This design was run with modified .lib files in place of the original ASAP7 PDK's. Gate delays, capacitances and power were changed (see the excerpt below), so these are not the results of the original ASAP7. The PDK's .lef, .gds and wire RC files are unchanged.

===== src/rtl/scanline_renderer_if.sv =====
// Line-buffer write port: one-hot buffer select, pixel address and data, with a grant from the buffer side.
// A write completes on any cycle where a vram_we bit and vram_grant are both high.
interface scanline_renderer_if #(
  parameter int LINE_BUFS = 2,
  parameter int ADDR_W    = 10,
  parameter int PIXEL_W   = 8
);
  logic [LINE_BUFS-1:0] vram_we;
  logic [ADDR_W-1:0]    vram_addr;
  logic [PIXEL_W-1:0]   vram_d;
  logic                 vram_grant;

  modport master (output vram_we, vram_addr, vram_d, input vram_grant);
  modport slave  (input vram_we, vram_addr, vram_d, output vram_grant);
endinterface


===== src/rtl/scanline_renderer.sv =====
// Renders one scanline of a procedural pattern into rotating line buffers, one pixel per granted cycle.
// Optional SCANLINE_RENDERER_OVERRUN_CNT_EN adds a saturating 16-bit overrun counter output.
module scanline_renderer #(
  parameter int H_PIXELS  = 800,
  parameter int V_PIXELS  = 600,
  parameter int PIXEL_W   = 8,
  parameter int LINE_BUFS = 2,
  parameter int FRAME_W   = 6,
  parameter int BAND_LO   = 111,
  parameter int BAND_HI   = 333,
  localparam int ADDR_W   = $clog2(H_PIXELS),
  localparam int V_CW     = $clog2(V_PIXELS)
) (
  input  logic               clk,
  input  logic               rst,
  input  logic               line_start,
  input  logic [V_CW-1:0]    line_v,
  input  logic               frame_start,
  input  logic [1:0]         mode,
  input  logic [PIXEL_W-1:0] fg_color,
  input  logic [PIXEL_W-1:0] bg_color,
  scanline_renderer_if.master vram,
  output logic               busy,
  output logic               line_done,
  output logic               overrun
`ifdef SCANLINE_RENDERER_OVERRUN_CNT_EN
  , output logic [15:0]      overrun_cnt
`endif
);

  localparam int LB_W  = $clog2(LINE_BUFS);
  localparam int MAX_W = (ADDR_W > V_CW) ? ((ADDR_W > FRAME_W) ? ADDR_W : FRAME_W)
                                         : ((V_CW > FRAME_W) ? V_CW : FRAME_W);
  localparam int S_W   = MAX_W + 2;

  typedef enum logic {S_IDLE, S_RENDER} state_t;

  state_t               state_q, state_d;
  logic [LINE_BUFS-1:0] we_q, we_d;
  logic [ADDR_W-1:0]    addr_q, addr_d;
  logic [PIXEL_W-1:0]   dat_q, dat_d;
  logic                 done_q, done_d;
  logic                 overrun_q, overrun_d;
  logic [FRAME_W-1:0]   frame_q, frame_d;
  logic [FRAME_W-1:0]   line_frame_q, line_frame_d;
  logic [V_CW-1:0]      line_v_q, line_v_d;
  logic [1:0]           mode_q, mode_d;
  logic [PIXEL_W-1:0]   fg_q, fg_d, bg_q, bg_d;
  logic                 accept;

  function automatic logic [PIXEL_W-1:0] pix_f(
    input logic [1:0]         m,
    input logic [ADDR_W-1:0]  x,
    input logic [V_CW-1:0]    v,
    input logic [FRAME_W-1:0] f,
    input logic [PIXEL_W-1:0] fg,
    input logic [PIXEL_W-1:0] bg
  );
    logic [S_W-1:0]     s;
    logic [PIXEL_W-1:0] p;
    // Sum is widened by two bits so it can never wrap back into the band.
    s = S_W'(x) + S_W'(v) + S_W'(f);
    case (m)
      2'd0:    p = fg;
      2'd1:    p = (s >= S_W'(BAND_LO) && s <= S_W'(BAND_HI)) ? fg : bg;
      2'd2:    p = (x[3] ^ v[3]) ? fg : bg;
      default: p = PIXEL_W'(x);
    endcase
    return p;
  endfunction

  assign accept = (|we_q) && vram.vram_grant;

  always_comb begin
    state_d      = state_q;
    we_d         = we_q;
    addr_d       = addr_q;
    dat_d        = dat_q;
    done_d       = 1'b0;
    overrun_d    = 1'b0;
    frame_d      = frame_q + FRAME_W'(frame_start);
    line_frame_d = line_frame_q;
    line_v_d     = line_v_q;
    mode_d       = mode_q;
    fg_d         = fg_q;
    bg_d         = bg_q;
    if (line_start) begin
      overrun_d = (state_q == S_RENDER);
      if ({1'b0, line_v} < (V_CW + 1)'(V_PIXELS)) begin
        state_d      = S_RENDER;
        line_frame_d = frame_d;
        line_v_d     = line_v;
        mode_d       = mode;
        fg_d         = fg_color;
        bg_d         = bg_color;
        we_d         = LINE_BUFS'(1) << line_v[LB_W-1:0];
        addr_d       = '0;
        dat_d        = pix_f(mode, '0, line_v, frame_d, fg_color, bg_color);
      end else begin
        state_d = S_IDLE;
        we_d    = '0;
        addr_d  = '0;
        dat_d   = '0;
      end
    end else if (accept) begin
      if (addr_q == ADDR_W'(H_PIXELS - 1)) begin
        state_d = S_IDLE;
        we_d    = '0;
        addr_d  = '0;
        dat_d   = '0;
        done_d  = 1'b1;
      end else begin
        addr_d = addr_q + ADDR_W'(1);
        dat_d  = pix_f(mode_q, addr_q + ADDR_W'(1), line_v_q, line_frame_q, fg_q, bg_q);
      end
    end
  end

  always_ff @(posedge clk) begin
    if (rst) begin
      state_q      <= S_IDLE;
      we_q         <= '0;
      addr_q       <= '0;
      dat_q        <= '0;
      done_q       <= 1'b0;
      overrun_q    <= 1'b0;
      frame_q      <= '0;
      line_frame_q <= '0;
      line_v_q     <= '0;
      mode_q       <= '0;
      fg_q         <= '0;
      bg_q         <= '0;
    end else begin
      state_q      <= state_d;
      we_q         <= we_d;
      addr_q       <= addr_d;
      dat_q        <= dat_d;
      done_q       <= done_d;
      overrun_q    <= overrun_d;
      frame_q      <= frame_d;
      line_frame_q <= line_frame_d;
      line_v_q     <= line_v_d;
      mode_q       <= mode_d;
      fg_q         <= fg_d;
      bg_q         <= bg_d;
    end
  end

  assign vram.vram_we   = we_q;
  assign vram.vram_addr = addr_q;
  assign vram.vram_d    = dat_q;
  assign busy           = (state_q == S_RENDER);
  assign line_done      = done_q;
  assign overrun        = overrun_q;

`ifdef SCANLINE_RENDERER_OVERRUN_CNT_EN
  logic [15:0] ocnt_q, ocnt_d;

  always_comb begin
    ocnt_d = ocnt_q;
    if (overrun_q && ocnt_q != 16'hFFFF) ocnt_d = ocnt_q + 16'd1;
  end

  always_ff @(posedge clk) begin
    if (rst) ocnt_q <= '0;
    else     ocnt_q <= ocnt_d;
  end

  assign overrun_cnt = ocnt_q;
`endif

endmodule


===== src/flat_wrapper.sv =====
// flat-port wrapper written by rule: the top's interface ports become plain ports
module scanline_renderer_flat 
#(
  parameter int H_PIXELS  = 800,
  parameter int V_PIXELS  = 600,
  parameter int PIXEL_W   = 8,
  parameter int LINE_BUFS = 2,
  parameter int FRAME_W   = 6,
  parameter int BAND_LO   = 111,
  parameter int BAND_HI   = 333,
  localparam int ADDR_W   = $clog2(H_PIXELS),
  localparam int V_CW     = $clog2(V_PIXELS)
)
  (clk, rst, line_start, line_v, frame_start, mode, fg_color, bg_color, busy, line_done, overrun, vram_vram_we, vram_vram_addr, vram_vram_d, vram_vram_grant);
  scanline_renderer_if #(.LINE_BUFS(LINE_BUFS), .ADDR_W(10), .PIXEL_W(PIXEL_W)) vram_i ();
  input  logic clk;
  input  logic rst;
  input  logic line_start;
  input  logic [V_CW-1:0] line_v;
  input  logic frame_start;
  input  logic [1:0] mode;
  input  logic [PIXEL_W-1:0] fg_color;
  input  logic [PIXEL_W-1:0] bg_color;
  output logic busy;
  output logic line_done;
  output logic overrun;
  output wire logic [$bits(vram_i.vram_we)-1:0] vram_vram_we;
  output wire logic [$bits(vram_i.vram_addr)-1:0] vram_vram_addr;
  output wire logic [$bits(vram_i.vram_d)-1:0] vram_vram_d;
  input wire logic [$bits(vram_i.vram_grant)-1:0] vram_vram_grant;
  assign vram_vram_we = vram_i.vram_we;
  assign vram_vram_addr = vram_i.vram_addr;
  assign vram_vram_d = vram_i.vram_d;
  assign vram_i.vram_grant = vram_vram_grant;
  scanline_renderer #(.H_PIXELS(H_PIXELS), .V_PIXELS(V_PIXELS), .PIXEL_W(PIXEL_W), .LINE_BUFS(LINE_BUFS), .FRAME_W(FRAME_W), .BAND_LO(BAND_LO), .BAND_HI(BAND_HI)) u_core (.clk(clk), .rst(rst), .line_start(line_start), .line_v(line_v), .frame_start(frame_start), .mode(mode), .fg_color(fg_color), .bg_color(bg_color), .vram(vram_i), .busy(busy), .line_done(line_done), .overrun(overrun));
endmodule

===== config.mk =====
export PLATFORM = asap7
export DESIGN_NAME = scanline_renderer_flat
export DESIGN_NICKNAME = d
export VERILOG_FILES = /design/src/rtl/scanline_renderer_if.sv /design/src/rtl/scanline_renderer.sv /design/src/flat_wrapper.sv
export SDC_FILE = /design/constraint.sdc
export NUM_CORES = 1
export LEC_CHECK = 0
export BUFFER_PORTS_ARGS = -buffer_cell BUFx4_ASAP7_75t_R
export CAP_MARGIN = 10
export CELL_PAD_IN_SITES_DETAIL_PLACEMENT = 0
export CELL_PAD_IN_SITES_GLOBAL_PLACEMENT = 2
export CORE_MARGIN = 1
export CORE_UTILIZATION = 39
export CORNER = TC
export CTS_CLUSTER_DIAMETER = 8
export DETAILED_ROUTE_END_ITERATION = 8
export HOLD_SLACK_MARGIN = 5.0
export PLACE_DENSITY_LB_ADDON = 0.25
export REMOVE_ABC_BUFFERS = 1
export SETUP_SLACK_MARGIN = 40.0
export SKIP_LAST_GASP = 1
export SYNTH_ARGS = -nofsm -noshare
export SYNTH_HDL_FRONTEND = slang
export SYNTH_SLANG_ARGS = --single-unit
export TC_NLDM_LIB_FILES = /design/modified/asap7sc7p5t_AO_RVT_TT_nldm_211120.lib /design/modified/asap7sc7p5t_INVBUF_RVT_TT_nldm_220122.lib /design/modified/asap7sc7p5t_OA_RVT_TT_nldm_211120.lib /design/modified/asap7sc7p5t_SIMPLE_RVT_TT_nldm_211120.lib /design/modified/asap7sc7p5t_SEQ_RVT_TT_nldm_220123.lib

===== constraint.sdc =====
# times in ps, capacitances in fF
create_clock -name clk -period 690 [get_ports clk]
set_input_delay 34.5 -clock clk [delete_from_list [all_inputs] [get_ports clk]]
set_output_delay 34.5 -clock clk [all_outputs]
set_load 2 [all_outputs]

===== asap7_excerpts/config.mk =====
# Some lines of asap7/config.mk
# The design's config.mk overrides what is set with ?=.
export DONT_USE_CELLS          = *x1p*_ASAP7* *xp*_ASAP7*
export DONT_USE_CELLS          += SDF* ICG*
export IO_PLACER_H             ?= M4
export IO_PLACER_V             ?= M5
export MIN_ROUTING_LAYER       ?= M2
export MIN_CLK_ROUTING_LAYER   ?= M4
export MAX_ROUTING_LAYER       ?= M7

===== asap7_excerpts/tech.lef =====
# Some lines of asap7/lef/asap7_tech_1x_201209.lef
LAYER M2
  TYPE ROUTING ;
  DIRECTION HORIZONTAL ;
  WIDTH 0.018 ;
  PITCH 0.045 0.036 ;
END M2
LAYER M3
  TYPE ROUTING ;
  DIRECTION VERTICAL ;
  PITCH 0.036 ;
  WIDTH 0.018 ;
END M3
LAYER M4
  TYPE ROUTING ;
  DIRECTION HORIZONTAL ;
  PITCH 0.048 ;
  WIDTH 0.024 ;
END M4
LAYER M5
  TYPE ROUTING ;
  DIRECTION VERTICAL ;
  PITCH 0.048 ;
  WIDTH 0.024 ;
END M5
LAYER M6
  TYPE ROUTING ;
  DIRECTION HORIZONTAL ;
  PITCH 0.064 ;
  WIDTH 0.032 ;
END M6
LAYER M7
  TYPE ROUTING ;
  DIRECTION VERTICAL ;
  PITCH 0.064 ;
  WIDTH 0.032 ;
  TYPE ROUTING ;
  DIRECTION VERTICAL ;
END M7
# Some lines of asap7/lef/asap7sc7p5t_28_R_1x_220121a.lef
SITE asap7sc7p5t
  CLASS CORE ;
  SIZE 0.054 BY 0.270 ;
END asap7sc7p5t

===== asap7_excerpts/setRC.tcl =====
# Some lines of asap7/setRC.tcl
# Resistance in kohm and capacitance in fF, per um of wire. Final timing uses extracted values instead.
set_layer_rc -layer M2 -resistance 4.62311E-02 -capacitance 1.84542E-01
set_layer_rc -layer M3 -resistance 3.63251E-02 -capacitance 1.53955E-01
set_layer_rc -layer M4 -resistance 2.03083E-02 -capacitance 1.89434E-01
set_layer_rc -layer M5 -resistance 1.93005E-02 -capacitance 1.71593E-01
set_layer_rc -layer M6 -resistance 1.18619E-02 -capacitance 1.76146E-01
set_layer_rc -layer M7 -resistance 1.25311E-02 -capacitance 1.47030E-01
set_wire_rc -signal -resistance 3.23151E-02 -capacitance 1.73323E-01
set_wire_rc -clock -resistance 5.13971E-02 -capacitance 1.44549E-01

===== asap7_excerpts/modified/cells.lib =====
/* Modified .lib (not the original ASAP7 values) */
/* An excerpt, not the whole library; the values are the modified ones that the flow read. Cells:
   for some kinds of gate, the type with the most total area after synthesis. Some cells of the
   worst setup path after layout are included. Some of that path's arcs have their delay table, with
   only the index points near the path's slews and loads. Where several tables fit an arc's edges,
   the slowest sets its delay; tables that set no delay on this path are left out. The other tables
   are samples, cut to their first index points. Units and nominal conditions, the same in each
   file, are given once. Other cells, attributes and tables are omitted. */
/* /design/modified/asap7sc7p5t_AO_RVT_TT_nldm_211120.lib (modified) */
library (asap7sc7p5t_AO_RVT_TT_nldm_211120) {
  delay_model : table_lookup;
  capacitive_load_unit (1,ff);
  leakage_power_unit : "1pW";
  time_unit : "1ps";
  voltage_unit : "1V";
  nom_voltage : 0.7;
  lu_table_template (delay_template_7x7_x1) {
    variable_1 : input_net_transition;
    variable_2 : total_output_net_capacitance;
  }
  cell (AO21x1_ASAP7_75t_R) {
    area : 0.08748;
    leakage_power () {
      value : 66.7332;
    }
    pin (Y) {
      direction : output;
      function : "(A1 * A2) + (B)";
    }
    pin (A1) {
      direction : input;
      capacitance : 0.572706;
      rise_capacitance : 0.572706;
      fall_capacitance : 0.563903;
    }
    pin (A2) {
      direction : input;
      capacitance : 0.587121;
      rise_capacitance : 0.587121;
      fall_capacitance : 0.586698;
    }
    pin (B) {
      direction : input;
      capacitance : 0.587859;
      rise_capacitance : 0.581445;
      fall_capacitance : 0.587859;
    }
  }
  cell (AOI211x1_ASAP7_75t_R) {
    area : 0.17496;
    pin (Y) {
      direction : output;
      function : "(!A1 * !B * !C) + (!A2 * !B * !C)";
      timing () {
        related_pin : "A2";
        timing_sense : negative_unate;
        timing_type : combinational;
        cell_fall (delay_template_7x7_x1) {
          index_1 ("40, 80");
          index_2 ("0.72, 1.44");
          values ( \
            "24.9327, 30.0416", \
            "33.1886, 39.6547" \
          );
        }
      }
    }
    pin (A1) {
      direction : input;
      capacitance : 0.845993;
      rise_capacitance : 0.837762;
      fall_capacitance : 0.845993;
    }
    pin (A2) {
      direction : input;
      capacitance : 0.93221;
      rise_capacitance : 0.915952;
      fall_capacitance : 0.93221;
    }
    pin (B) {
      direction : input;
      capacitance : 0.907092;
      rise_capacitance : 0.892972;
      fall_capacitance : 0.907092;
    }
    pin (C) {
      direction : input;
      capacitance : 0.993116;
      rise_capacitance : 0.993116;
      fall_capacitance : 0.992415;
    }
  }
}
/* /design/modified/asap7sc7p5t_INVBUF_RVT_TT_nldm_220122.lib (modified) */
library (asap7sc7p5t_INVBUF_RVT_TT_nldm_211120) {
  lu_table_template (delay_template_7x7_x1) {
    variable_1 : input_net_transition;
    variable_2 : total_output_net_capacitance;
  }
  cell (BUFx2_ASAP7_75t_R) {
    area : 0.0729;
    leakage_power () {
      value : 57.2989;
    }
    pin (Y) {
      direction : output;
      function : "A";
      timing () {
        related_pin : "A";
        timing_sense : positive_unate;
        timing_type : combinational;
        cell_rise (delay_template_7x7_x1) {
          index_1 ("5, 10");
          index_2 ("1.44, 2.88");
          values ( \
            "12.5115, 14.9611", \
            "13.8249, 16.223" \
          );
        }
      }
    }
    pin (A) {
      direction : input;
      capacitance : 0.406052;
      rise_capacitance : 0.406052;
      fall_capacitance : 0.406015;
    }
  }
  cell (INVx1_ASAP7_75t_R) {
    area : 0.04374;
    leakage_power () {
      value : 21.9983;
    }
    pin (Y) {
      direction : output;
      function : "!A";
      timing () {
        related_pin : "A";
        timing_sense : negative_unate;
        timing_type : combinational;
        cell_rise (delay_template_7x7_x1) {
          index_1 ("5, 10");
          index_2 ("0.72, 1.44");
          values ( \
            "6.07829, 8.6603", \
            "7.65544, 10.222" \
          );
        }
      }
    }
    pin (A) {
      direction : input;
      capacitance : 0.452547;
      rise_capacitance : 0.452547;
      fall_capacitance : 0.452342;
    }
  }
}
/* /design/modified/asap7sc7p5t_OA_RVT_TT_nldm_211120.lib (modified) */
library (asap7sc7p5t_OA_RVT_TT_nldm_211120) {
  lu_table_template (delay_template_7x7_x1) {
    variable_1 : input_net_transition;
    variable_2 : total_output_net_capacitance;
  }
  power_lut_template (power_template_7x7_x1) {
    variable_1 : input_transition_time;
    variable_2 : total_output_net_capacitance;
  }
  cell (OA211x2_ASAP7_75t_R) {
    area : 0.11664;
    leakage_power () {
      value : 109.328;
    }
    pin (Y) {
      direction : output;
      function : "(A1 * B * C) + (A2 * B * C)";
      timing () {
        related_pin : "A2";
        timing_sense : positive_unate;
        timing_type : combinational;
        cell_fall (delay_template_7x7_x1) {
          index_1 ("10, 20, 40");
          index_2 ("1.44, 2.88");
          values ( \
            "44.7263, 50.11", \
            "48.6792, 54.0569", \
            "57.7374, 63.0485" \
          );
        }
      }
      internal_power () {
        related_pin : "C";
        when : "(!A1 * A2 * B)";
        rise_power (power_template_7x7_x1) {
          index_1 ("5, 10");
          index_2 ("1.44, 2.88");
          values ( \
            "0.180626, 0.18656", \
            "0.178735, 0.184801" \
          );
        }
      }
    }
    pin (A1) {
      direction : input;
      capacitance : 0.488092;
      rise_capacitance : 0.483123;
      fall_capacitance : 0.488092;
    }
    pin (A2) {
      direction : input;
      capacitance : 0.516908;
      rise_capacitance : 0.516651;
      fall_capacitance : 0.516908;
    }
    pin (B) {
      direction : input;
      capacitance : 0.393812;
      rise_capacitance : 0.393812;
      fall_capacitance : 0.387549;
    }
    pin (C) {
      direction : input;
      capacitance : 0.404454;
      rise_capacitance : 0.404454;
      fall_capacitance : 0.395856;
    }
  }
}
/* /design/modified/asap7sc7p5t_SIMPLE_RVT_TT_nldm_211120.lib (modified) */
library (asap7sc7p5t_SIMPLE_RVT_TT_nldm_211120) {
  lu_table_template (delay_template_7x7_x1) {
    variable_1 : input_net_transition;
    variable_2 : total_output_net_capacitance;
  }
  power_lut_template (power_template_7x7_x1) {
    variable_1 : input_transition_time;
    variable_2 : total_output_net_capacitance;
  }
  cell (AND2x2_ASAP7_75t_R) {
    area : 0.08748;
    leakage_power () {
      value : 55.4208;
    }
    pin (Y) {
      direction : output;
      function : "(A * B)";
      timing () {
        related_pin : "A";
        timing_sense : positive_unate;
        timing_type : combinational;
        cell_rise (delay_template_7x7_x1) {
          index_1 ("5, 10");
          index_2 ("1.44, 2.88, 5.76");
          values ( \
            "19.6216, 23.2398, 29.5261", \
            "20.8447, 24.452, 30.7625" \
          );
        }
      }
    }
    pin (A) {
      direction : input;
      capacitance : 0.420494;
      rise_capacitance : 0.420494;
      fall_capacitance : 0.40899;
    }
    pin (B) {
      direction : input;
      capacitance : 0.4579;
      rise_capacitance : 0.457642;
      fall_capacitance : 0.4579;
    }
  }
  cell (FAx1_ASAP7_75t_R) {
    area : 0.20412;
    pin (CON) {
      direction : output;
      function : "(!A * !B) + (!A * !CI) + (!B * !CI)";
      timing () {
        related_pin : "A";
        timing_sense : negative_unate;
        timing_type : combinational;
        when : "(B * !CI)";
        cell_rise (delay_template_7x7_x1) {
          index_1 ("20, 40");
          index_2 ("1.44, 2.88");
          values ( \
            "41.5664, 57.4815", \
            "49.128, 65.1276" \
          );
        }
      }
    }
    pin (SN) {
      direction : output;
      function : "(A * B * !CI) + (A * !B * CI) + (!A * B * CI) + (!A * !B * !CI)";
    }
    pin (A) {
      direction : input;
      capacitance : 1.71734;
      rise_capacitance : 1.71389;
      fall_capacitance : 1.71734;
    }
    pin (B) {
      direction : input;
      capacitance : 1.87691;
      rise_capacitance : 1.87611;
      fall_capacitance : 1.87691;
    }
    pin (CI) {
      direction : input;
      capacitance : 1.40479;
      rise_capacitance : 1.40276;
      fall_capacitance : 1.40479;
    }
  }
  cell (MAJx2_ASAP7_75t_R) {
    area : 0.13122;
    leakage_power () {
      value : 155.346;
    }
    pin (Y) {
      direction : output;
      function : "(A * B) + (A * C) + (B * C)";
    }
    pin (A) {
      direction : input;
      capacitance : 0.561761;
      rise_capacitance : 0.561419;
      fall_capacitance : 0.561761;
    }
    pin (B) {
      direction : input;
      capacitance : 1.06005;
      rise_capacitance : 1.05164;
      fall_capacitance : 1.06005;
    }
    pin (C) {
      direction : input;
      capacitance : 0.901469;
      rise_capacitance : 0.901469;
      fall_capacitance : 0.900687;
    }
  }
  cell (NAND2x1_ASAP7_75t_R) {
    area : 0.08748;
    leakage_power () {
      value : 55.6537;
    }
    pin (Y) {
      direction : output;
      function : "(!A) + (!B)";
      timing () {
        related_pin : "A";
        timing_sense : negative_unate;
        timing_type : combinational;
        cell_rise (delay_template_7x7_x1) {
          index_1 ("5, 10");
          index_2 ("0.72, 1.44");
          values ( \
            "8.61299, 11.0733", \
            "10.0368, 12.5778" \
          );
        }
      }
    }
    pin (A) {
      direction : input;
      capacitance : 1.04959;
      rise_capacitance : 1.04959;
      fall_capacitance : 1.01121;
    }
    pin (B) {
      direction : input;
      capacitance : 1.04975;
      rise_capacitance : 1.04817;
      fall_capacitance : 1.04975;
    }
  }
  cell (NOR2x1_ASAP7_75t_R) {
    area : 0.08748;
    leakage_power () {
      value : 50.8789;
    }
    pin (Y) {
      direction : output;
      function : "(!A * !B)";
      timing () {
        related_pin : "B";
        timing_sense : negative_unate;
        timing_type : combinational;
        cell_fall (delay_template_7x7_x1) {
          index_1 ("40, 80, 160");
          index_2 ("1.44, 2.88, 5.76");
          values ( \
            "27.2084, 36.424, 50.5874", \
            "36.0851, 48.7951, 67.6966", \
            "48.4434, 65.7355, 91.8658" \
          );
        }
      }
    }
    pin (A) {
      direction : input;
      capacitance : 0.881197;
      rise_capacitance : 0.848094;
      fall_capacitance : 0.881197;
    }
    pin (B) {
      direction : input;
      capacitance : 0.895118;
      rise_capacitance : 0.895118;
      fall_capacitance : 0.892945;
    }
  }
  cell (OR3x1_ASAP7_75t_R) {
    area : 0.08748;
    leakage_power () {
      value : 69.1505;
    }
    pin (Y) {
      direction : output;
      function : "(A) + (B) + (C)";
    }
    pin (A) {
      direction : input;
      capacitance : 0.508698;
      rise_capacitance : 0.508698;
      fall_capacitance : 0.506894;
    }
    pin (B) {
      direction : input;
      capacitance : 0.475633;
      rise_capacitance : 0.465899;
      fall_capacitance : 0.475633;
    }
    pin (C) {
      direction : input;
      capacitance : 0.475879;
      rise_capacitance : 0.465237;
      fall_capacitance : 0.475879;
    }
  }
  cell (OR4x1_ASAP7_75t_R) {
    area : 0.10206;
    pin (Y) {
      direction : output;
      function : "(A) + (B) + (C) + (D)";
      timing () {
        related_pin : "C";
        timing_sense : positive_unate;
        timing_type : combinational;
        cell_fall (delay_template_7x7_x1) {
          index_1 ("5, 10, 20, 40");
          index_2 ("1.44, 2.88");
          values ( \
            "38.8359, 45.2535", \
            "39.86, 46.2686", \
            "41.8357, 48.2269", \
            "45.5656, 51.9464" \
          );
        }
      }
    }
    pin (A) {
      direction : input;
      capacitance : 0.51271;
      rise_capacitance : 0.51271;
      fall_capacitance : 0.509548;
    }
    pin (B) {
      direction : input;
      capacitance : 0.474595;
      rise_capacitance : 0.465324;
      fall_capacitance : 0.474595;
    }
    pin (C) {
      direction : input;
      capacitance : 0.471088;
      rise_capacitance : 0.461845;
      fall_capacitance : 0.471088;
    }
    pin (D) {
      direction : input;
      capacitance : 0.48782;
      rise_capacitance : 0.477121;
      fall_capacitance : 0.48782;
    }
  }
  cell (XNOR2x2_ASAP7_75t_R) {
    area : 0.16038;
    leakage_power () {
      value : 193.96;
    }
    pin (Y) {
      direction : output;
      function : "(A * B) + (!A * !B)";
      timing () {
        related_pin : "B";
        timing_sense : negative_unate;
        timing_type : combinational;
        when : "!A";
        cell_fall (delay_template_7x7_x1) {
          index_1 ("10, 20, 40");
          index_2 ("1.44, 2.88, 5.76, 11.52");
          values ( \
            "40.2428, 44.334, 51.0536, 62.6756", \
            "43.2092, 47.3278, 54.0385, 65.6617", \
            "47.6428, 51.756, 58.4613, 70.0852" \
          );
        }
      }
      internal_power () {
        related_pin : "B";
        when : "!A";
        rise_power (power_template_7x7_x1) {
          index_1 ("5, 10, 20");
          index_2 ("1.44, 2.88");
          values ( \
            "0.803093, 0.815948", \
            "0.7966, 0.808922", \
            "0.787039, 0.799361" \
          );
        }
      }
    }
    pin (A) {
      direction : input;
      capacitance : 0.904569;
      rise_capacitance : 0.900605;
      fall_capacitance : 0.904569;
    }
    pin (B) {
      direction : input;
      capacitance : 0.874524;
      rise_capacitance : 0.874524;
      fall_capacitance : 0.777266;
    }
  }
}
/* /design/modified/asap7sc7p5t_SEQ_RVT_TT_nldm_220123.lib (modified) */
library (asap7sc7p5t_SEQ_RVT_TT_nldm_220123) {
  lu_table_template (delay_template_7x7) {
    variable_1 : input_net_transition;
    variable_2 : total_output_net_capacitance;
  }
  power_lut_template (passive_power_template_7x1) {
    variable_1 : input_transition_time;
  }
  cell (DFFHQNx1_ASAP7_75t_R) {
    area : 0.2916;
    leakage_power () {
      value : 119.463;
    }
    pin (QN) {
      direction : output;
      function : "IQN";
      timing () {
        related_pin : "CLK";
        timing_sense : non_unate;
        timing_type : rising_edge;
        cell_rise (delay_template_7x7) {
          index_1 ("10, 20");
          index_2 ("2.88, 5.76");
          values ( \
            "55.285, 67.2602", \
            "58.2179, 70.1941" \
          );
        }
      }
    }
    pin (CLK) {
      direction : input;
      capacitance : 0.465241;
      rise_capacitance : 0.464978;
      fall_capacitance : 0.465241;
      internal_power () {
        when : "(!D * !QN)";
        fall_power (passive_power_template_7x1) {
          index_1 ("5, 10");
          values ( \
            "0.906662, 0.90124" \
          );
        }
      }
    }
    pin (D) {
      direction : input;
      capacitance : 0.547646;
      rise_capacitance : 0.547646;
      fall_capacitance : 0.544592;
    }
    ff (IQN,IQNN) {
      clocked_on : "CLK";
      next_state : "!D";
    }
  }
}

(results with the modified .lib)
# Yosys cells after proc, flatten, opt, wreduce, memory -nomap -nowiden
# Index checks and enable logic that the tools add are counted.
# op_classes
add_sub_neg	5
n_lt_le_gt_ge	5
eq_ne	5
n_shift	1
n_mux	20
bitwise	3
reduce_logical	13
# ops
operator	n
$mux W8	8
$pmux W8 S3	2
$ge A12 B7 Y1 const B	2
$le A12 B9 Y1 const B	2
$add A12 B6 Y12	1
$add A10 B10 Y11	1
$add A10 B6 Y11	1
$add A10 B1 Y10 const B	1
$eq A10 B10 Y1 const B	1
$lt A10 B10 Y1 const B	1
$mux W10	1
$mux W2	4
$add A6 B1 Y6	1
$reduce_or A2 Y1	3
$mux W1	5
$eq A2 B1 Y1 const B	2
$eq A2 B2 Y1 const B	2
$logic_not A2 Y1	2
$reduce_and A2 Y1	2
$reduce_bool A2 Y1	2
$logic_and A1 B1 Y1	3
$reduce_or A3 Y1	1
$not A1 Y1	2
$shl A1 B1 Y2 const A	1
$xor A1 B1 Y1	1
# totals
ff_bits	63
in_bits	33
output_inout_bits	23
elab_cells	64

# Longest topological paths before layout
# depth
word_depth	10
ltp_mapped	20
mapped_depth_nobuf	18

# Worst setup path after synthesis
# OpenSTA, ideal clock, no wires.
# synth_timing
path_type	register to register
start	reg u_core.addr_q[0], in the netlist u_core.vram.vram_addr[0]
end	reg u_core.dat_q[3], in the netlist u_core.vram.vram_d[3]
setup_time_ps	6.6
t_arrival_ps	633.5
required_time_ps	683.4
path_slack_ps	50.0
path_stages_with_launch	17
n_path_buf	1
synth_period_minus_slack_ps	640.0
path_cell_list	DFFHQNx1 > BUFx6f > INVx1 > NOR2x1 > FAx1 > XNOR2x2 > XNOR2x2 > NOR2x1 > FAx1 > OA31x2 > MAJx2 > OA211x2 > OR4x1 > AO211x2 > OAI22x1 > AOI211x1 > OA221x2
# synth_between
elab_chain_cells	10
word_cells_on_any_way	14
classes_between	add/sub: 3; order compare: 2; eq/ne: 1; mux: 6; bitwise: 1; reduce/logical: 1
# synth_rtl
item	line	source
from (decl)	scanline_renderer.sv:40	logic [ADDR_W-1:0] addr_q, addr_d;
from (signal assigned)	scanline_renderer.sv:136	addr_q <= addr_d;
$add A10 B1 Y10	scanline_renderer.sv:114	dat_d = pix_f(mode_q, addr_q + ADDR_W'(1), line_v_q, line_frame_q, fg_q, bg_q);
$add A10 B10 Y11	scanline_renderer.sv:62	s = S_W'(x) + S_W'(v) + S_W'(f);
$add A12 B6 Y12	scanline_renderer.sv:62	
$ge A12 B7 Y1 or $le A12 B9 Y1 (tied branches)	scanline_renderer.sv:65	2'd1: p = (s >= S_W'(BAND_LO) && s <= S_W'(BAND_HI)) ? fg : bg;
$logic_and A1 B1 Y1	scanline_renderer.sv:65	
$mux W8	scanline_renderer.sv:65	
$pmux W8 S3	scanline_renderer.sv:63	case (m)
$mux W8 (*)	scanline_renderer.sv:106	if (addr_q == ADDR_W'(H_PIXELS - 1)) begin
$mux W8 (*)	scanline_renderer.sv:105	end else if (accept) begin
$mux W8 (*)	scanline_renderer.sv:87	if (line_start) begin
to (signal assigned)	scanline_renderer.sv:137	dat_q <= dat_d;
to (decl)	scanline_renderer.sv:41	logic [PIXEL_W-1:0] dat_q, dat_d;
# Mark *: on every way between the ends. The rest lies on a longest branch, timed or not. The select of a mux whose other input is x is not followed.
# A chain may end at the register's enable or synchronous reset.

# Worst setup path after layout
# layout_timing
start	reg u_core.line_v_q[0]
end	reg u_core.dat_q[3], in the netlist u_core.vram.vram_d[3]
# layout_between
elab_chain_cells	9
word_cells_on_any_way	10
classes_between	add/sub: 2; order compare: 2; mux: 5; reduce/logical: 1
# layout_rtl
item	line	source
from (decl)	scanline_renderer.sv:46	logic [V_CW-1:0] line_v_q, line_v_d;
from (signal assigned)	scanline_renderer.sv:142	line_v_q <= line_v_d;
$add A10 B10 Y11 (*)	scanline_renderer.sv:62	
$add A12 B6 Y12 (*)	scanline_renderer.sv:62	
$ge A12 B7 Y1 or $le A12 B9 Y1 (tied branches)	scanline_renderer.sv:65	
$logic_and A1 B1 Y1 (*)	scanline_renderer.sv:65	
$mux W8 (*)	scanline_renderer.sv:65	
$pmux W8 S3 (*)	scanline_renderer.sv:63	
$mux W8 (*)	scanline_renderer.sv:106	
$mux W8 (*)	scanline_renderer.sv:105	
$mux W8 (*)	scanline_renderer.sv:87	
# Marks and branches as above.

# Cells and area after synthesis, for the excerpt's cell types
# synth_cell_usage
cell_type	n	total_area_um2
DFFHQNx1	63	18.371
OA211x2	52	6.065
XNOR2x2	29	4.651
NAND2x1	48	4.199
AO21x1	38	3.324
BUFx2	40	2.916
INVx1	64	2.799
OR3x1	30	2.624
AND2x2	29	2.537
NOR2x1	17	1.487
MAJx2	10	1.312
AOI211x1	6	1.050
FAx1	5	1.021
OR4x1	7	0.714
types not in the excerpt (27)	153	19.333
all cells	591	72.404

# Cell delays on the worst setup path of the routed design
# With extracted wires. A load is pins plus wire; the timer also models wire resistance, so a delay can differ from the table's value at that load.
# layout_launch
path_type	register to register
launch_clock_arrival_ps	43.7
# layout_arcs
cell_type	pins	edge_in_out	wire_delay_in_ps	input_transition_ps	load_cap_fF	arc_delay_ps	out_arrival_ps
DFFHQNx1	CLK->QN	rise->rise	0.0	17.0	4.11	62.4	106.1
NOR2x1	B->Y	rise->fall	0.2	43.8	1.78	30.2	136.6
FAx1	A->CON	fall->rise	0.1	32.1	1.49	46.7	183.4
XNOR2x2	B->Y	rise->rise	0.1	65.7	0.95	41.7	225.2
XNOR2x2	B->Y	rise->fall	0.1	13.2	2.94	45.3	270.6
NOR2x1	B->Y	fall->rise	0.2	19.6	1.53	22.2	293.1
FAx1	CI->CON	rise->fall	0.1	30.2	0.55	28.8	322.0
OA31x2	B1->Y	fall->fall	0.0	34.2	3.00	56.4	378.5
MAJx2	C->Y	fall->fall	0.3	26.1	0.69	43.9	422.7
OA211x2	A2->Y	fall->fall	0.1	14.8	1.25	45.9	468.6
OR4x1	C->Y	fall->fall	0.1	19.9	2.22	45.2	513.9
AO211x2	A1->Y	fall->fall	0.3	24.4	1.79	28.2	542.4
OAI22x1	B2->Y	fall->rise	0.2	12.3	3.79	35.8	578.4
AOI211x1	A2->Y	rise->fall	0.7	65.3	0.99	32.4	611.4
OA221x2	A2->Y	fall->fall	0.1	34.2	0.87	59.5	671.0
# layout_path_end
t_arrival_ps	671.1
required_time_ps	729.3
path_slack_ps	58.2

(results with the modified .lib)
==> results.cfg <==
[cts]
clk_latency_ps = 44
cts_root_buf = BUFx4
numCtsBuffers = 9
cts.sinks = 63
htreeDepth = 3
cts_tree = built
path_clk_slew_ps = 17
clockBufferDepth = 2

[drt]
firstDrtPassIters = 3
routed_wl_mm = 1.59
drtAntennaViolNets = 0
route.detailed.drc = 0
num_vias = 5459
drt_iter0_markers = 161
detail_route.wl_per_cell_um = 2.15
routed_via_density = 7.36

[timing]
hold_slack_ps = 14.9
finalSetupTns_ps = 0
fin_crit_sh_pct = 91.6
max_freq_mhz = 1580
max_slew_margin_pct = 34.8
fin_skew_ps = 2.99
tightest_slew_ps = 209
period_needed_ps = 632
grt_setup_unrepaired = no
final_hold_viol_count = 0
setup_viol = 0
drv_slew = 0

[yosys]
synth-async-reset-ratio_pct = 0
syn_area_um2 = 72.4
ys_types = 41
ys_seq_area_share_pct = 25.4
ys_seq_elements = 63
dominantRegCellSynth = DFFHQNx1
synth_warnings = 1
syn_inst = 591
syn_avg_cell_area_um2 = 0.123

[place]
place_congestion = 0.554
io_buffers = 55
dpl.hpwl_mm = 1.21
placed_cells = 707

[setup_path]
critPathTopFamily = compound AO/OA/AOI/OAI gates
crit_type = flip-flop to flip-flop
path_max_fanout = 5
setup.worst_path.start_class = flip-flop
cp.required_ps = 729
crit_chain = NOR2x1 -> FAx1 -> XNOR2x2 -> XNOR2x2 -> NOR2x1 -> FAx1 -> OA31x2 -> MAJx2 -> OA211x2 -> OR4x1 -> AO211x2 -> OAI22x1 -> AOI211x1 -> OA221x2
arrival_ps = 671
path_buf_inv = 0
slowest_stage = DFFHQNx1
rrSetupSlack_ps = 58
end_kind = flip-flop
slowest_delay_ps = 62

[global_route]
track_usage_pct = 7.99
grt.overflow.total = 0
grt_pass1_vias = 4952
grt_max_degree = 70
grt_pass1_wl_mm = 2.49

[final_layout]
instances_no_fill = 742
num_antenna_cells = 0
layout-drive-gt1-share_pct = 43.5
areaGrowthSynthToFinish_pct = 13.8
layout_common_cells = INVx1 (64), BUFx4 (64), DFFHQNx1 (63)
regArea_um2 = 18.4
fin_nets = 675
multiInputGateArea_um2 = 48.0
fillers = 966

[die]
ios = 56
initial_utilization_pct = 39.6
die-area_um2 = 244
die_h_um = 15.6
rows = 50
coreArea_um2 = 183
dieWidth_um = 15.6

[outcome]
status = completed

[power_and_ir_drop]
ir_drop_mv = 2.06
cellPowerDensity_mw_per_mm2 = 5060
power_uw = 417
p_leak_uw = 0.0421

[flow_run]
drv_cap = 0

[min_path]
hp-class = input port to flip-flop
-- final timing paths --
path,start,to,cells past startpoint
max,u_core.line_v_q[0],u_core.vram.vram_d[3],14
min,line_start,u_core.overrun,2
max reg2reg,u_core.line_v_q[0],u_core.vram.vram_d[3],14
min reg2reg,u_core.busy,u_core.overrun,2
-- cells in the mapped netlist (3+ instances only) --
cell      instances  area [µm²]
OAI21x1           7       0.816
OA221x2           3       0.700
AOI211x1          6        1.05
AO221x1           6       0.875
OA211x2          52        6.07
OR3x1            30        2.62
OA21x2           24        2.45
AOI221x1          3       0.612
FAx1              5        1.02
AO21x1           38        3.32
NAND3x1           3       0.481
MAJx2            10        1.31
AO211x2           4       0.933
AND2x2           29        2.54
DFFHQNx1         63        18.4
AOI21x1          15        1.75
INVx1            64        2.80
NOR2x1           17        1.49
XNOR2x2          29        4.65
BUFx2            40        2.92
OAI22x1           6       0.875
AO22x1            4       0.525
AO32x1            8       0.933
OA22x2            3       0.437
OR2x2            14        1.22
NAND2x1          48        4.20
NOR3x1            3       0.481
AND3x1           18        1.57
OR4x1             7       0.714
XOR2x2           11        1.76
AND4x1            6       0.612
-- registers in the layout (all words and copies together), names as in the netlist --
signal	cells
u_core.overrun	1
u_core.line_frame_q	6
u_core.bg_q	8
u_core.frame_q	6
u_core.line_v_q	10
u_core.fg_q	8
u_core.vram.vram_we	2
u_core.mode_q	2
u_core.line_done	1
u_core.vram.vram_d	8
u_core.busy	1
u_core.vram.vram_addr	10
-- report_power, final --
part / switching (µW) / internal, µW
sequential: 7.30 / 185
clock: 45.4 / 80.6
combinational: 40.3 / 58.8
-- metrics by stage --
| stage | cell area, µm² | utilization (%) | worst slack [ps] |
|---|---|---|---|
| 6_report | 82.4 | 45.0 | 58.2 |
| 2_1_floorplan | 69.1 | - | 28.4 |
| 3_3_place_gp | 78.0 | 42.6 | 27.0 |
| 4_1_cts | 81.4 | 44.5 | 43.2 |
| 3_5_place_dp | 78.0 | 42.6 | 26.6 |
| 5_1_grt | 82.4 | 45.0 | 39.6 |
-- metal layers --
layer	track usage [%]	wire length [µm]	vias to the layer above	part of all wire, %
M1	-	-	2153	-
M2	18.5	668	3037	42
M3	16.1	781	226	49
M4	2.38	101	43	6.3
M5	1.74	41	0	2.6
M6	0	0	0	0
M7	0	0	-	0
-- logic make-up (layout without fill, tap and decap cells) --
group / after synthesis / in the layout / synth area share [%]
fa+ha+maj: 15 / 15 / 3.22
simple gates: 181 / 181 / 23.2
flops: 63 / 63 / 25.4
buf+inv: 107 / 158 / 8.38
compound gates: 183 / 183 / 30.5
xor+xnor: 42 / 42 / 9.34
-- cell type report --
cell class,count,share of cell area (%)
clock buffer,11,2.18
clock inverter,5,1.08
inverter,64,3.40
multi-input combinational,421,58.3
sequential,63,22.3
tap,100,3.54
timing repair buffer,78,9.25
-- repair_timing --
action / CTS / global route
cloned: 0 / 0
endpoints found under the setup margin: 7 / 8
hold buffers: 0 / 0
pin swaps: 3 / 7
setup buffers: 8 / 11
gates resized for setup: 0 / 1
No activity file was read; power rests on OpenSTA's default activity.
